--- src/rtl/kd_sort_ctrl.sv ---
// kd-tree compare-exchange sequencer: odd-even transposition over tree levels.
// Optional round limit enabled by defining KD_SORT_TIMEOUT_EN.
module kd_sort_ctrl #(
  parameter  int DEPTH      = 3,
  parameter  int MAX_ROUNDS = 16,
  localparam int NUM_NODES  = 2**DEPTH - 1,
  localparam int NUM_CE     = 2**(DEPTH-1) - 1,
  localparam int NV_W       = $clog2(NUM_NODES + 1),
  localparam int RW         = $clog2(MAX_ROUNDS + 1)
) (
  input  logic              clk,
  input  logic              rst,
  input  logic              start,
  input  logic [NV_W-1:0]   num_valid,
  input  logic [NUM_CE-1:0] ce_stable,
  output logic [NUM_CE-1:0] ce_en,
  output logic [NUM_CE-1:0] left_en,
  output logic [NUM_CE-1:0] right_en,
  output logic              sorting,
  output logic              busy,
  output logic              done,
  output logic              timeout,
  output logic [RW-1:0]     rounds
);

  typedef enum logic [2:0] {
    IDLE,
    EVEN_FIRE,
    EVEN_WAIT,
    ODD_FIRE,
    ODD_WAIT,
    DONE_S
  } state_e;

  state_e            state_q, state_d;
  logic [NUM_CE-1:0] left_q, left_d;
  logic [NUM_CE-1:0] right_q, right_d;
  logic [RW-1:0]     rounds_q, rounds_d;
  logic              timeout_q, timeout_d;
  logic              clean_q, clean_d;

  logic [NUM_CE-1:0] even_lvl;
  logic [NUM_CE-1:0] active;
  logic [NUM_CE-1:0] even_mask;
  logic [NUM_CE-1:0] odd_mask;
  logic              even_clean;
  logic              odd_clean;
  int                nv_int;
  int                nv_clamp;

  // node i sits on level floor(log2(i+1)) == $clog2(i+2)-1
  for (genvar g = 0; g < NUM_CE; g++) begin : g_lvl
    assign even_lvl[g] = ((($clog2(g + 2) - 1) % 2) == 0);
  end

  assign active     = left_q | right_q;
  assign even_mask  = even_lvl & active;
  assign odd_mask   = ~even_lvl & active;
  assign even_clean = &(ce_stable | ~even_mask);
  assign odd_clean  = &(ce_stable | ~odd_mask);

  always_comb begin
    nv_int   = 32'(num_valid);
    nv_clamp = (nv_int > NUM_NODES) ? NUM_NODES : nv_int;
  end

  always_ff @(posedge clk) begin
    if (rst) begin
      state_q   <= IDLE;
      left_q    <= '0;
      right_q   <= '0;
      rounds_q  <= '0;
      timeout_q <= 1'b0;
      clean_q   <= 1'b0;
    end else begin
      state_q   <= state_d;
      left_q    <= left_d;
      right_q   <= right_d;
      rounds_q  <= rounds_d;
      timeout_q <= timeout_d;
      clean_q   <= clean_d;
    end
  end

  always_comb begin
    state_d   = state_q;
    left_d    = left_q;
    right_d   = right_q;
    rounds_d  = rounds_q;
    timeout_d = timeout_q;
    clean_d   = clean_q;
    unique case (state_q)
      IDLE: begin
        if (start) begin
          for (int i = 0; i < NUM_CE; i++) begin
            left_d[i]  = (2 * i + 1) < nv_clamp;
            right_d[i] = (2 * i + 2) < nv_clamp;
          end
          rounds_d  = '0;
          timeout_d = 1'b0;
          state_d   = (nv_clamp <= 1) ? DONE_S : EVEN_FIRE;
        end
      end
      EVEN_FIRE: state_d = EVEN_WAIT;
      EVEN_WAIT: begin
        clean_d = even_clean;
        state_d = ODD_FIRE;
      end
      ODD_FIRE: state_d = ODD_WAIT;
      ODD_WAIT: begin
        if (rounds_q != '1) rounds_d = rounds_q + 1'b1;
        if (clean_q && odd_clean) begin
          state_d = DONE_S;
`ifdef KD_SORT_TIMEOUT_EN
        end else if ((32'(rounds_q) + 1) == MAX_ROUNDS) begin
          state_d   = DONE_S;
          timeout_d = 1'b1;
`endif
        end else begin
          state_d = EVEN_FIRE;
        end
      end
      DONE_S:  state_d = IDLE;
      default: state_d = IDLE;
    endcase
  end

  always_comb begin
    ce_en   = '0;
    sorting = 1'b0;
    busy    = (state_q != IDLE);
    done    = (state_q == DONE_S);
    unique case (state_q)
      EVEN_FIRE: begin
        ce_en   = even_mask;
        sorting = 1'b1;
      end
      ODD_FIRE: begin
        ce_en   = odd_mask;
        sorting = 1'b1;
      end
      EVEN_WAIT, ODD_WAIT: sorting = 1'b1;
      default: ;
    endcase
  end

  // timeout_q is only ever set when the round limit is compiled in
  assign timeout  = timeout_q;
  assign left_en  = left_q;
  assign right_en = right_q;
  assign rounds   = rounds_q;

endmodule

--- config.mk ---
export PLATFORM = ihp-sg13g2
export DESIGN_NAME = kd_sort_ctrl
export DESIGN_NICKNAME = d
export VERILOG_FILES = /design/src/rtl/kd_sort_ctrl.sv
export SDC_FILE = /design/constraint.sdc
export NUM_CORES = 1
export LEC_CHECK = 0
export BUFFER_PORTS_ARGS = -buffer_cell sg13g2_buf_2
export CAP_MARGIN = 10
export CORE_AREA = 18 18 81 84
export CTS_CLUSTER_SIZE = 6
export DETAILED_ROUTE_END_ITERATION = 16
export DIE_AREA = 0 0 99 102
export GPL_TIMING_DRIVEN = 0
export PLACE_DENSITY = 0.67
export RECOVER_POWER = 50
export SYNTH_ARGS = -nofsm -noshare
export SYNTH_HDL_FRONTEND = slang
export SYNTH_SLANG_ARGS = --single-unit
export TNS_END_PERCENT = 50
--- constraint.sdc ---
create_clock -name clk -period 1 [get_ports clk]
set_input_delay 0.2 -clock clk [delete_from_list [all_inputs] [get_ports clk]]
set_output_delay 0.2 -clock clk [all_outputs]
set_load 0.1 [all_outputs]
; Word-level counts from Yosys, hierarchy flattened
; Index checks and enable logic that the tools add are counted.
[word_totals]
regBits = 15
word_cells = 44
[op_classes]
add_sub_neg = 1
n_lt_le_gt_ge = 7
n_eq_ne = 8
mux = 9
bitwise_logic = 5
n_reduce_logical = 9
[ops]
columns = op, count
row1 = $pmux W3 S5, 1
row2 = $mux W5, 2
row3 = $pmux W5 S2, 1
row4 = $lt A3 B3 Y1 const A, 3
row5 = $mux W3, 3
row6 = $or A3 B3 Y3, 3
row7 = $reduce_and A3 Y1, 3
row8 = $eq A3 B2 Y1 const B, 2
row9 = $eq A3 B3 Y1 const B, 2
row10 = $lt A2 B3 Y1 const A, 2
row11 = $pmux W3 S2, 1
row12 = $add A5 B1 Y5 const B, 1
row13 = $ne A5 B5 Y1 const B, 1
row14 = $ne A2 B2 Y1 const B, 2
row15 = $reduce_or A4 Y1, 1
row16 = $eq A3 B1 Y1 const B, 1
row17 = $le A3 B1 Y1 const B, 1
row18 = $logic_not A3 Y1, 1
row19 = $lt A1 B3 Y1 const A, 1
row20 = $not A1 Y3, 1
row21 = $not A3 Y3, 1
row22 = $reduce_bool A3 Y1, 1
row23 = $reduce_and A2 Y1, 1
row24 = $reduce_bool A2 Y1, 1
row25 = other kinds (2), 2

; Depth between registers and ports, before layout
; Gate-level depths: netlist of run 1.
[depth]
depth_word = 7
depth_mapped = 6
depth_no_buf = 4

; Worst setup path after synthesis of run 1
; Ideal clock, no wire load.
[synth_path]
path_type = register to output
from = reg left_q[0] (netlist: left_en[0])
to = out ce_en[0]
t_arrival_ns = 1.836
path_slack_ns = -1.036
path_stages_with_launch = 3
path_buffers = 0
path_cell_list = dfrbpq_1 > nor2_1 > nor4_1
[synth_between]
elab_chain_len = 2
[synth_rtl]
columns = item, line_no
row1 = from (decl), 36  ; logic [NUM_CE-1:0] left_q, left_d;
row2 = from (signal assigned), 77  ; left_q <= left_d;
row3 = $or A3 B3 Y3, 56  ; assign active = left_q | right_q;
row4 = $pmux W3 S2, 133  ; unique case (state_q)
row5 = to (decl), 16  ; output logic [NUM_CE-1:0] ce_en,
; No other way between the ends.

; Worst setup path after layout of run 1
[layout_path]
from = reg state_q[2]
to = out ce_en[2]
[layout_between]
elab_chain_len = 2
elab_cells_between_ends = 3
[layout_rtl]
columns = item, line_no
row1 = from (decl), 35  ; state_e state_q, state_d;
row2 = from (signal assigned), 76  ; state_q <= state_d;
row3 = $eq A3 B2 Y1 / $eq A3 B1 Y1 (equally long branches), 133
row4 = $pmux W3 S2 (*), 133
; Every way passes the cells marked *; elsewhere a longest branch is shown, timed or not.

==> flow_summary.json, run 1 <==
{
  "crit_arrival_ns": 0.98,
  "cp_max_fo": 4,
  "grt_max_degree": 9,
  "placed_cell_area_um2": 1960,
  "setup_violations": 7,
  "synth_cell_types": 25,
  "cp-start-kind": "register",
  "cellPowerDensity_nw_per_um2": 845,
  "fin_cells": 169,
  "gr-total-overflow": 0,
  "total_power_uw": 1950,
  "ant_nets": 0,
  "hold_viol_final": 0,
  "vias": 918,
  "crit_type": "reg -> out",
  "syn_area_um2": 1550,
  "nets": 177,
  "first_global_vias": 907,
  "tightest_slew_ns": 0.233,
  "start_util_pct": 38.7,
  "grt_pass1_wl_um": 5800,
  "dieWidth_um": 99,
  "wirelength_um": 3610,
  "remaining_drc_errors": 0,
  "root_buffer": "buf_2",
  "hold_path.class": "in -> reg",
  "numCtsBuffers": 5,
  "comb_power_share_pct": 39.3,
  "pwr-share-seq_pct": 47.0,
  "synth_area_leader_cell": "dfrbpq_1",
  "tapCellCount": 0,
  "design.core.area_um2": 4010,
  "fin_worst_skew_ns": 0.00608,
  "setup_slack_ns": -0.178,
  "cts_tree": "built",
  "worstSetupEndpointType": "output pin",
  "clk_pin_slew_ns": 0.05,
  "period_minus_slack_ns": 1.18,
  "hold_ws_ns": 0.164,
  "antenna_found_initial": 0,
  "timing.fmax_mhz": 849,
  "fanout_violations": 0,
  "dr.first_iter.drc_count": 68,
  "yosys_warnings": 1,
  "diodes": 0,
  "syn-instance-count": 104,
  "clock-sinks": 15,
  "synth_top_area_share_pct": 47.4,
  "irDropWorstVdd_v": 0.00491,
  "dieHeight_um": 102,
  "ys_seq_area_share_pct": 47.4,
  "clkLatencyLatePin_ns": 0.19,
  "synth_area_leaders": "dfrbpq_1, nor2_1, a21oi_1",
  "required_ns": 0.80,
  "synth_most_common_cell": "dfrbpq_1",
  "area_growth_syn_to_layout_pct": 49.1,
  "fin_crit_sh_pct": 118,
  "clockBufferDepth": 2,
  "violations": "setup timing",
  "slew_headroom_pct": 90.7,
  "grt_usage_pct": 5.36,
  "fin_area_um2": 2310,
  "viasPerCell": 5.43,
  "drive_gt1_share_pct": 33.7,
  "rsz0062_at_grt": "true",
  "ys_ff_latch": 15,
  "fp-row-count": 17,
  "gp_congestion": 0.470,
  "swShare_pct": 33.1,
  "p_sw_uw": 647,
  "cellLeakagePower_uw": 0.123,
  "p_int_uw": 1310,
  "outcome": "finished, violations left",
  "wl_per_cell_um": 21.3,
  "power.clock.fraction_pct": 13.8,
  "place_inst": 145,
  "boundaryPins": 27,
  "firstDrtPassIters": 4,
  "max-cap-violations": 0,
  "ys_dominant_reg_cell": "dfrbpq_1",
  "drv_slew": 0,
  "dp_hpwl_um": 2520,
  "h-tree-depth": 2,
  "synth_common_cells": "dfrbpq_1, nor2_1, nand2_1",
  "avgSynthCellArea_um2": 14.9,
  "port_buffers": 25,
  "die-area_um2": 10100
}
[flip-flops by register name, summed over array words and instances (netlist names)]
register and count:
state_q 3, left_en 3, right_en 3, clean_q 1, rounds 5
[worst max-delay path, stage by stage (launching register included)]
cell and delay [ns]:
dfrbpq_2 0.20, buf_8 0.08, buf_16 0.07, nand2b_1 0.09, or2_1 0.14, nor2_2 0.09, buf_8 0.13
[area by class of cell]
type,instances,area [um^2]
Clock buffer,7,59.9
Buffer,5,76.2
Clock inverter,1,5.44
Inverter,6,36.3
Tie cell,16,116
Sequential cell,15,740
Timing Repair Buffer,43,504
Multi-Input combinational cell,76,775
Fill cell,226,1700
[power by group through the flow]
stage / Sequential, uW / Clock, uW / Combinational [uW]
after CTS: 922 / 283 / 738
after floorplan: 1030 / 0 / 363
final: 918 / 269 / 767
after detailed placement: 938 / 0 / 578
after global placement: 936 / 0 / 572
after global routing: 922 / 307 / 826
[cell usage in the layout (no fill, tap or decap), types with 3 or more instances in the layout]
cell type and instances:
a221oi_1 3, a21oi_1 6, buf_1 17, dfrbpq_1 12, nor2_1 8, and2_1 5
inv_1 5, or2_1 5, buf_2 27, o21ai_1 7, buf_8 9, tiehi 15
nor3_1 4, nand2_1 7, xnor2_1 3, dfrbpq_2 3, nand3_1 5, nor2_2 6
[logic make-up after synthesis]
kind of cell    Yosys count  share of synthesized area, %
xor+xnor                  3                          2.81
compound gates           18                          11.6
simple gates             55                          31.3
flops                    15                          47.4
other cells               2                         0.936
buf+inv                  11                          5.96
[per-stage QoR]
stage               setup TNS [ns]  util, %  setup WS, ns
floorplan                    -1.09        -        -0.320
global placement            -0.118     48.4       -0.0454
detailed placement          -0.509     48.8        -0.214
CTS                         -0.996     57.3        -0.178
global route                 -1.63     57.7        -0.237
finish                      -0.594     57.7        -0.178
[final timing paths]
path	slack, ns	cells after the start	from	to
worst max-delay path	-0.18	6	state_q[2]	ce_en[2]
worst min register to register	0.32	2	right_en[2]	right_en[2]
worst max register to register	-0.04	6	state_q[1]	right_en[2]
worst min-delay path	0.16	2	rst	rounds[3]
[per-layer routing]
layer	vias to the layer above	routed length [um]	GRT usage [%]
Metal3	24	1310	7.25
Metal4	0	124	0
Metal5	-	0	0
Metal2	417	2170	15.0
Metal1	477	-	-
[timing repair]
action,in CTS,in global routing
gates resized for setup,24,8
setup endpoints to repair,11,19
cloned,0,0
hold buffers,0,0
pin swaps,17,11
setup buffers,17,8
endpoints found under the hold margin,0,0
Note: power is estimated with default switching activity, not from simulation.
==> run 2: changes to the inputs <==
- ABC_AREA: unset -> 1
- PLACE_DENSITY: 0.67 -> 0.64
==> run 2 against run 1 <==
  * The run still ends with setup timing unresolved
  * Worst setup slack improved by 0.15 ns
  * Clock skew rose by 0.0097 ns
  * Non-clock buffer count fell by 8
  * Hold slack got worse by 0.020 ns
  * First-iteration DRC count fell by 66%
  * Synthesized cell count fell by 4.8%
  * Count of clock-buffer cells in the layout fell by 1
  * Sequential cell count did not move
  * Via count fell by 14%
  * Final area fell by 8.4%
  * Fmax rose by 14%
  * Critical endpoint is now right_en[2]
  * Largest cell class is now flip-flops and latches
  * Largest power group unchanged
  * Highest routed layer unchanged
==> flow_summary.json, run 2 <==
{
  "outcome": "finished, violations left",
  "violations": "setup timing",
  "largest_reg_flops": 5,
  "synth_top_area_share_pct": 50.5,
  "power.clock.fraction_pct": 15.4,
  "max-cap-violations": 0,
  "startpoint": "state_q[0]",
  "tightest_slew_ns": 0.243,
  "cellLeakagePower_uw": 0.128,
  "reg2reg_from": "state_q[0]",
  "synth_cell_types": 21,
  "hold_viol_final": 0,
  "p_int_uw": 1150,
  "ys_ff_latch": 15,
  "grt_pass1_wl_um": 4770,
  "postCtsHoldBufs": 0,
  "ys_seq_area_share_pct": 50.5,
  "die-area_um2": 10100,
  "hold_path.startpoint": "rst",
  "syn-instance-count": 99,
  "fin_crit_sh_pct": 103,
  "wirelength_um": 3030,
  "rrSetupSlack_ns": -0.03,
  "cp_max_fo": 5,
  "antenna_found_initial": 0,
  "required_ns": 1.07,
  "synth_common_cells": "a21oi_1, dfrbpq_1, nor2_1",
  "grt_usage_pct": 4.38,
  "cellPowerDensity_nw_per_um2": 766,
  "total_power_uw": 1620,
  "comb_power_share_pct": 29.1,
  "dr.first_iter.drc_count": 23,
  "swShare_pct": 29.3,
  "clockBufferDepth": 2,
  "p_sw_uw": 476,
  "grt_max_degree": 9,
  "fp-row-count": 17,
  "h-tree-depth": 2,
  "worstSetupEndpointType": "register",
  "dp_hpwl_um": 2400,
  "setup_slack_ns": -0.0321,
  "wl_per_cell_um": 19.3,
  "endpoint": "right_en[2]",
  "n_fill_cell": 244,
  "design.core.area_um2": 4010,
  "synth_area_leader_cell": "dfrbpq_1",
  "final_cell_mix": "buf_2, tiehi, a21oi_1",
  "firstDrtPassIters": 4,
  "wl_metal4_um": 32,
  "ys_dominant_reg_cell": "dfrbpq_1",
  "clkLatencyLatePin_ns": 0.18,
  "start_util_pct": 36.3,
  "numCtsBuffers": 5,
  "gr-total-overflow": 0,
  "wl_metal2_um": 1750,
  "place_inst": 140,
  "clock-sinks": 15,
  "drive_gt1_share_pct": 40.8,
  "area_growth_syn_to_layout_pct": 45.6,
  "timing.rr.end": "right_en[2]",
  "first_global_vias": 782,
  "port_buffers": 25,
  "pwr-share-seq_pct": 55.5,
  "hold_path.class": "in -> reg",
  "boundaryPins": 27,
  "crit_arrival_ns": 1.10,
  "mostFrequentLayoutCell": "buf_2",
  "yosys_warnings": 1,
  "crit_type": "reg -> reg",
  "cts_tree": "built",
  "period_minus_slack_ns": 1.03,
  "cp-start-kind": "register",
  "tapCellCount": 0,
  "remaining_drc_errors": 0,
  "rsz0062_at_grt": "true",
  "diodes": 0,
  "slew_headroom_pct": 90.3,
  "root_buffer": "buf_2",
  "avgSynthCellArea_um2": 14.7,
  "nets": 166,
  "hold_ws_ns": 0.144,
  "fin_worst_skew_ns": 0.0157,
  "irDropWorstVdd_v": 0.00335,
  "timing.fmax_mhz": 969,
  "worstRegToRegCells": 7,
  "ant_nets": 0,
  "dieWidth_um": 99,
  "setup_violations": 7,
  "drv_slew": 0,
  "synth_area_leaders": "dfrbpq_1, a21oi_1, nor2_1",
  "metal3_length_um": 1250,
  "fanout_violations": 0,
  "vias": 787,
  "dieHeight_um": 102,
  "syn_area_um2": 1460,
  "fin_cells": 157,
  "viasPerCell": 5.01,
  "gp_congestion": 0.501,
  "clk_pin_slew_ns": 0.06
}
run 2: power by group through the flow:
stage          sequential, uW  combinational, uW  clock [uW]
5_1_grt                   903                502         287
3_3_place_gp              910                368           0
6_report                  901                473         250
3_5_place_dp              912                374           0
4_1_cts                   901                436         261
2_1_floorplan             976                225           0
run 2: how the worst min path moves through the flow:
stage | slack (ns) | endpoint | depth (start not counted)
floorplan | 0.25 | right_en[2] | 1
global placement | 0.30 | state_q[2] | 2
global route | 0.12 | right_en[2] | 2
CTS | 0.14 | right_en[2] | 2
finish | 0.14 | right_en[2] | 2
detailed placement | 0.30 | state_q[2] | 2
run 2: what timing repair did:
| action | CTS | global route |
|---|---|---|
| pin swaps | 4 | 7 |
| setup buffers | 3 | 7 |
| setup endpoints to repair | 14 | 16 |
| resized for setup | 18 | 7 |
run 2: area by class of cell:
cell class	count	area, um^2	area share [%]
repair buffers	37	426	20.1
inverters	8	54.4	2.57
clock inverters	1	5.44	0.257
multi-input cells	71	679	32.0
clock buffers	6	52.6	2.48
flip-flops and latches	15	757	35.7
plain buffers	3	29.0	1.37
tie cells	16	116	5.48
run 2: layer usage:
metal	share of wire [%]	GRT usage, %	vias up
Metal1	-	-	438
Metal2	58	11.3	337
Metal3	41	6.65	12
Metal4	1.1	0	0
Metal5	0	0	-
run 2: critical path: stages, from the launching register on:
cell	delay [ns]
dfrbpq_2	0.22
buf_1	0.08
nor3_2	0.14
nand2_2	0.11
buf_8	0.10
nor2_2	0.09
nand3_1	0.09
a21oi_1	0.07
run 2: cell families after synthesis:
kind of cell              after synthesis  share of synthesized area, %
buffers and inverters                  11                          4.99
DFF                                    15                          50.5
and+or+nand+nor                        50                          29.7
other                                   2                         0.998
xor gates and xnor gates                2                          2.00
AOI/OAI and AO/OA                      19                          11.8
run 2: stage by stage:
| step | setup TNS [ns] | setup WS, ns | util (%) | area, um^2 |
|---|---|---|---|---|
| 2_1_floorplan | -0.119 | -0.107 | - | 1610 |
| 3_3_place_gp | 0 | 0.00827 | 45.7 | 1830 |
| 3_5_place_dp | -0.0652 | -0.0246 | 46.1 | 1850 |
| 4_1_cts | -0.0885 | -0.0389 | 50.5 | 2030 |
| 5_1_grt | -1.10 | -0.105 | 52.9 | 2120 |
| 6_report | -0.114 | -0.0321 | 52.9 | 2120 |
==> run 3: changes to the inputs <==
- SETUP_SLACK_MARGIN: unset -> 0.5
==> run 3 against run 2 <==
  * The run still ends with setup timing unresolved
  * Critical path depth is 3 higher
  * Wire length is 29% higher
  * Via count is 16% higher
  * Final area is 31% higher
  * Count of clock-buffer cells in the layout is 1 higher
  * Total power is 16% higher
  * First-iteration DRC count is 74% higher
  * Worst setup slack worse by 0.045 ns
  * Global-route usage is 1.5 points higher
  * Non-clock buffer count is 25 higher
  * Critical endpoint is now state_q[1]
==> flow_summary.json, run 3 (synthesis results as in run 2) <==
{
  "outcome": "finished, violations left",
  "violations": "setup timing",
  "place_inst": 140,
  "setup_violations": 16,
  "hold_viol_final": 0,
  "multi_input_area_um2": 724,
  "gr-total-overflow": 0,
  "swShare_pct": 30.1,
  "fin_crit_sh_pct": 108,
  "grt_max_degree": 9,
  "timing.fmax_mhz": 929,
  "dr.first_iter.drc_count": 40,
  "pwr-share-seq_pct": 48.1,
  "clockBufferDepth": 2,
  "p_sw_uw": 565,
  "fp-row-count": 17,
  "firstDrtPassIters": 4,
  "tapCellCount": 0,
  "mostFrequentLayoutCell": "buf_1",
  "dieWidth_um": 99,
  "p_int_uw": 1320,
  "required_ns": 1.07,
  "wl_per_cell_um": 21.3,
  "cts_tree": "built",
  "wl_metal2_um": 2280,
  "antenna_found_initial": 0,
  "irDropWorstVdd_v": 0.00607,
  "grt_pass1_wl_um": 6210,
  "rsz0062_at_grt": "true",
  "gp_congestion": 0.491,
  "cellLeakagePower_uw": 0.108,
  "comb_power_share_pct": 37.1,
  "nets": 191,
  "start_util_pct": 36.3,
  "slew_headroom_pct": 91.2,
  "fanout_violations": 0,
  "cp-start-kind": "register",
  "setup_slack_ns": -0.0769,
  "cellPowerDensity_nw_per_um2": 679,
  "worstSetupEndpointType": "register",
  "tns_ns": -0.420,
  "metal3_length_um": 1510,
  "postCtsHoldBufs": 0,
  "max-cap-violations": 0,
  "final_cell_mix": "buf_1, buf_2, tiehi",
  "regArea_um2": 755,
  "ant_nets": 0,
  "tightest_slew_ns": 0.219,
  "clkLatencyLatePin_ns": 0.19,
  "fin_worst_skew_ns": 0.00842,
  "die-area_um2": 10100,
  "total_power_uw": 1880,
  "grt_usage_pct": 5.85,
  "crit_type": "reg -> reg",
  "drive_gt1_share_pct": 44.3,
  "rrSetupSlack_ns": -0.08,
  "largest_reg_flops": 5,
  "port_buffers": 25,
  "wirelength_um": 3900,
  "hold_ws_ns": 0.136,
  "clock-sinks": 15,
  "drv_slew": 0,
  "power.clock.fraction_pct": 14.7,
  "vias": 909,
  "clk_pin_slew_ns": 0.05,
  "root_buffer": "buf_2",
  "crit_arrival_ns": 1.15,
  "placed_cell_area_um2": 1880,
  "period_minus_slack_ns": 1.08,
  "fin_area_um2": 2770,
  "boundaryPins": 27,
  "hold_path.class": "in -> reg",
  "dieHeight_um": 102,
  "diodes": 0,
  "wl_metal4_um": 110,
  "viasPerCell": 4.97,
  "fin_cells": 183,
  "n_fill_cell": 189,
  "numCtsBuffers": 5,
  "h-tree-depth": 2,
  "design.core.area_um2": 4010,
  "remaining_drc_errors": 0,
  "dp_hpwl_um": 2430,
  "first_global_vias": 923,
  "area_growth_syn_to_layout_pct": 90.4,
  "cp_max_fo": 5
}
[run 3: power by group through the flow]
stage	clock [uW]	combinational, uW	sequential [uW]
global route	323	739	908
CTS	286	620	907
global placement	0	383	913
detailed placement	0	390	915
floorplan	0	240	978
finish	277	699	905
[run 3: cell type report]
type	count	area share, %
multi-input combinational	71	26.1
clock buffer	7	2.16
sequential	15	27.2
inverter	8	2.16
buffer	3	1.38
timing repair buffer	62	36.5
tie	16	4.19
clock inverter	1	0.196
[run 3: routing by layer]
metal	vias to the layer above	part of all wire [%]	GRT usage [%]
Metal1	483	-	-
Metal2	402	58	15.3
Metal3	24	39	8.73
Metal4	0	2.8	0
Metal5	-	0	0
[run 3: critical path: stages, from the launching register on]
cell,delay (ns)
dfrbpq_2,0.23
nor3_2,0.12
buf_1,0.11
buf_2,0.08
buf_1,0.07
buf_1,0.07
buf_1,0.07
buf_1,0.07
buf_2,0.07
nor2_2,0.03
nor2_2,0.05
[run 3: path summary, 6_finish.rpt]
| path | depth (start not counted) | to | from |
|---|---|---|---|
| worst max-delay path | 10 | state_q[1] | state_q[1] |
| worst min register to register | 2 | left_en[0] | left_en[0] |
| worst max register to register | 10 | state_q[1] | state_q[1] |
| worst min-delay path | 2 | right_en[2] | rst |
[run 3: through the flow]
step	worst slack, ns	utilization, %
after floorplan	-0.107	-
after global placement	0.00384	46.6
after detailed placement	-0.108	46.9
after CTS	-0.0444	65.9
after global routing	-0.163	69.1
final	-0.0769	69.1
[run 3: what timing repair did]
| item | in CTS | in global routing |
|---|---|---|
| gates resized for setup | 54 | 12 |
| setup endpoints to repair | 32 | 32 |
| setup buffers | 25 | 10 |
| pin swaps | 13 | 11 |
| gates cloned | 0 | 0 |
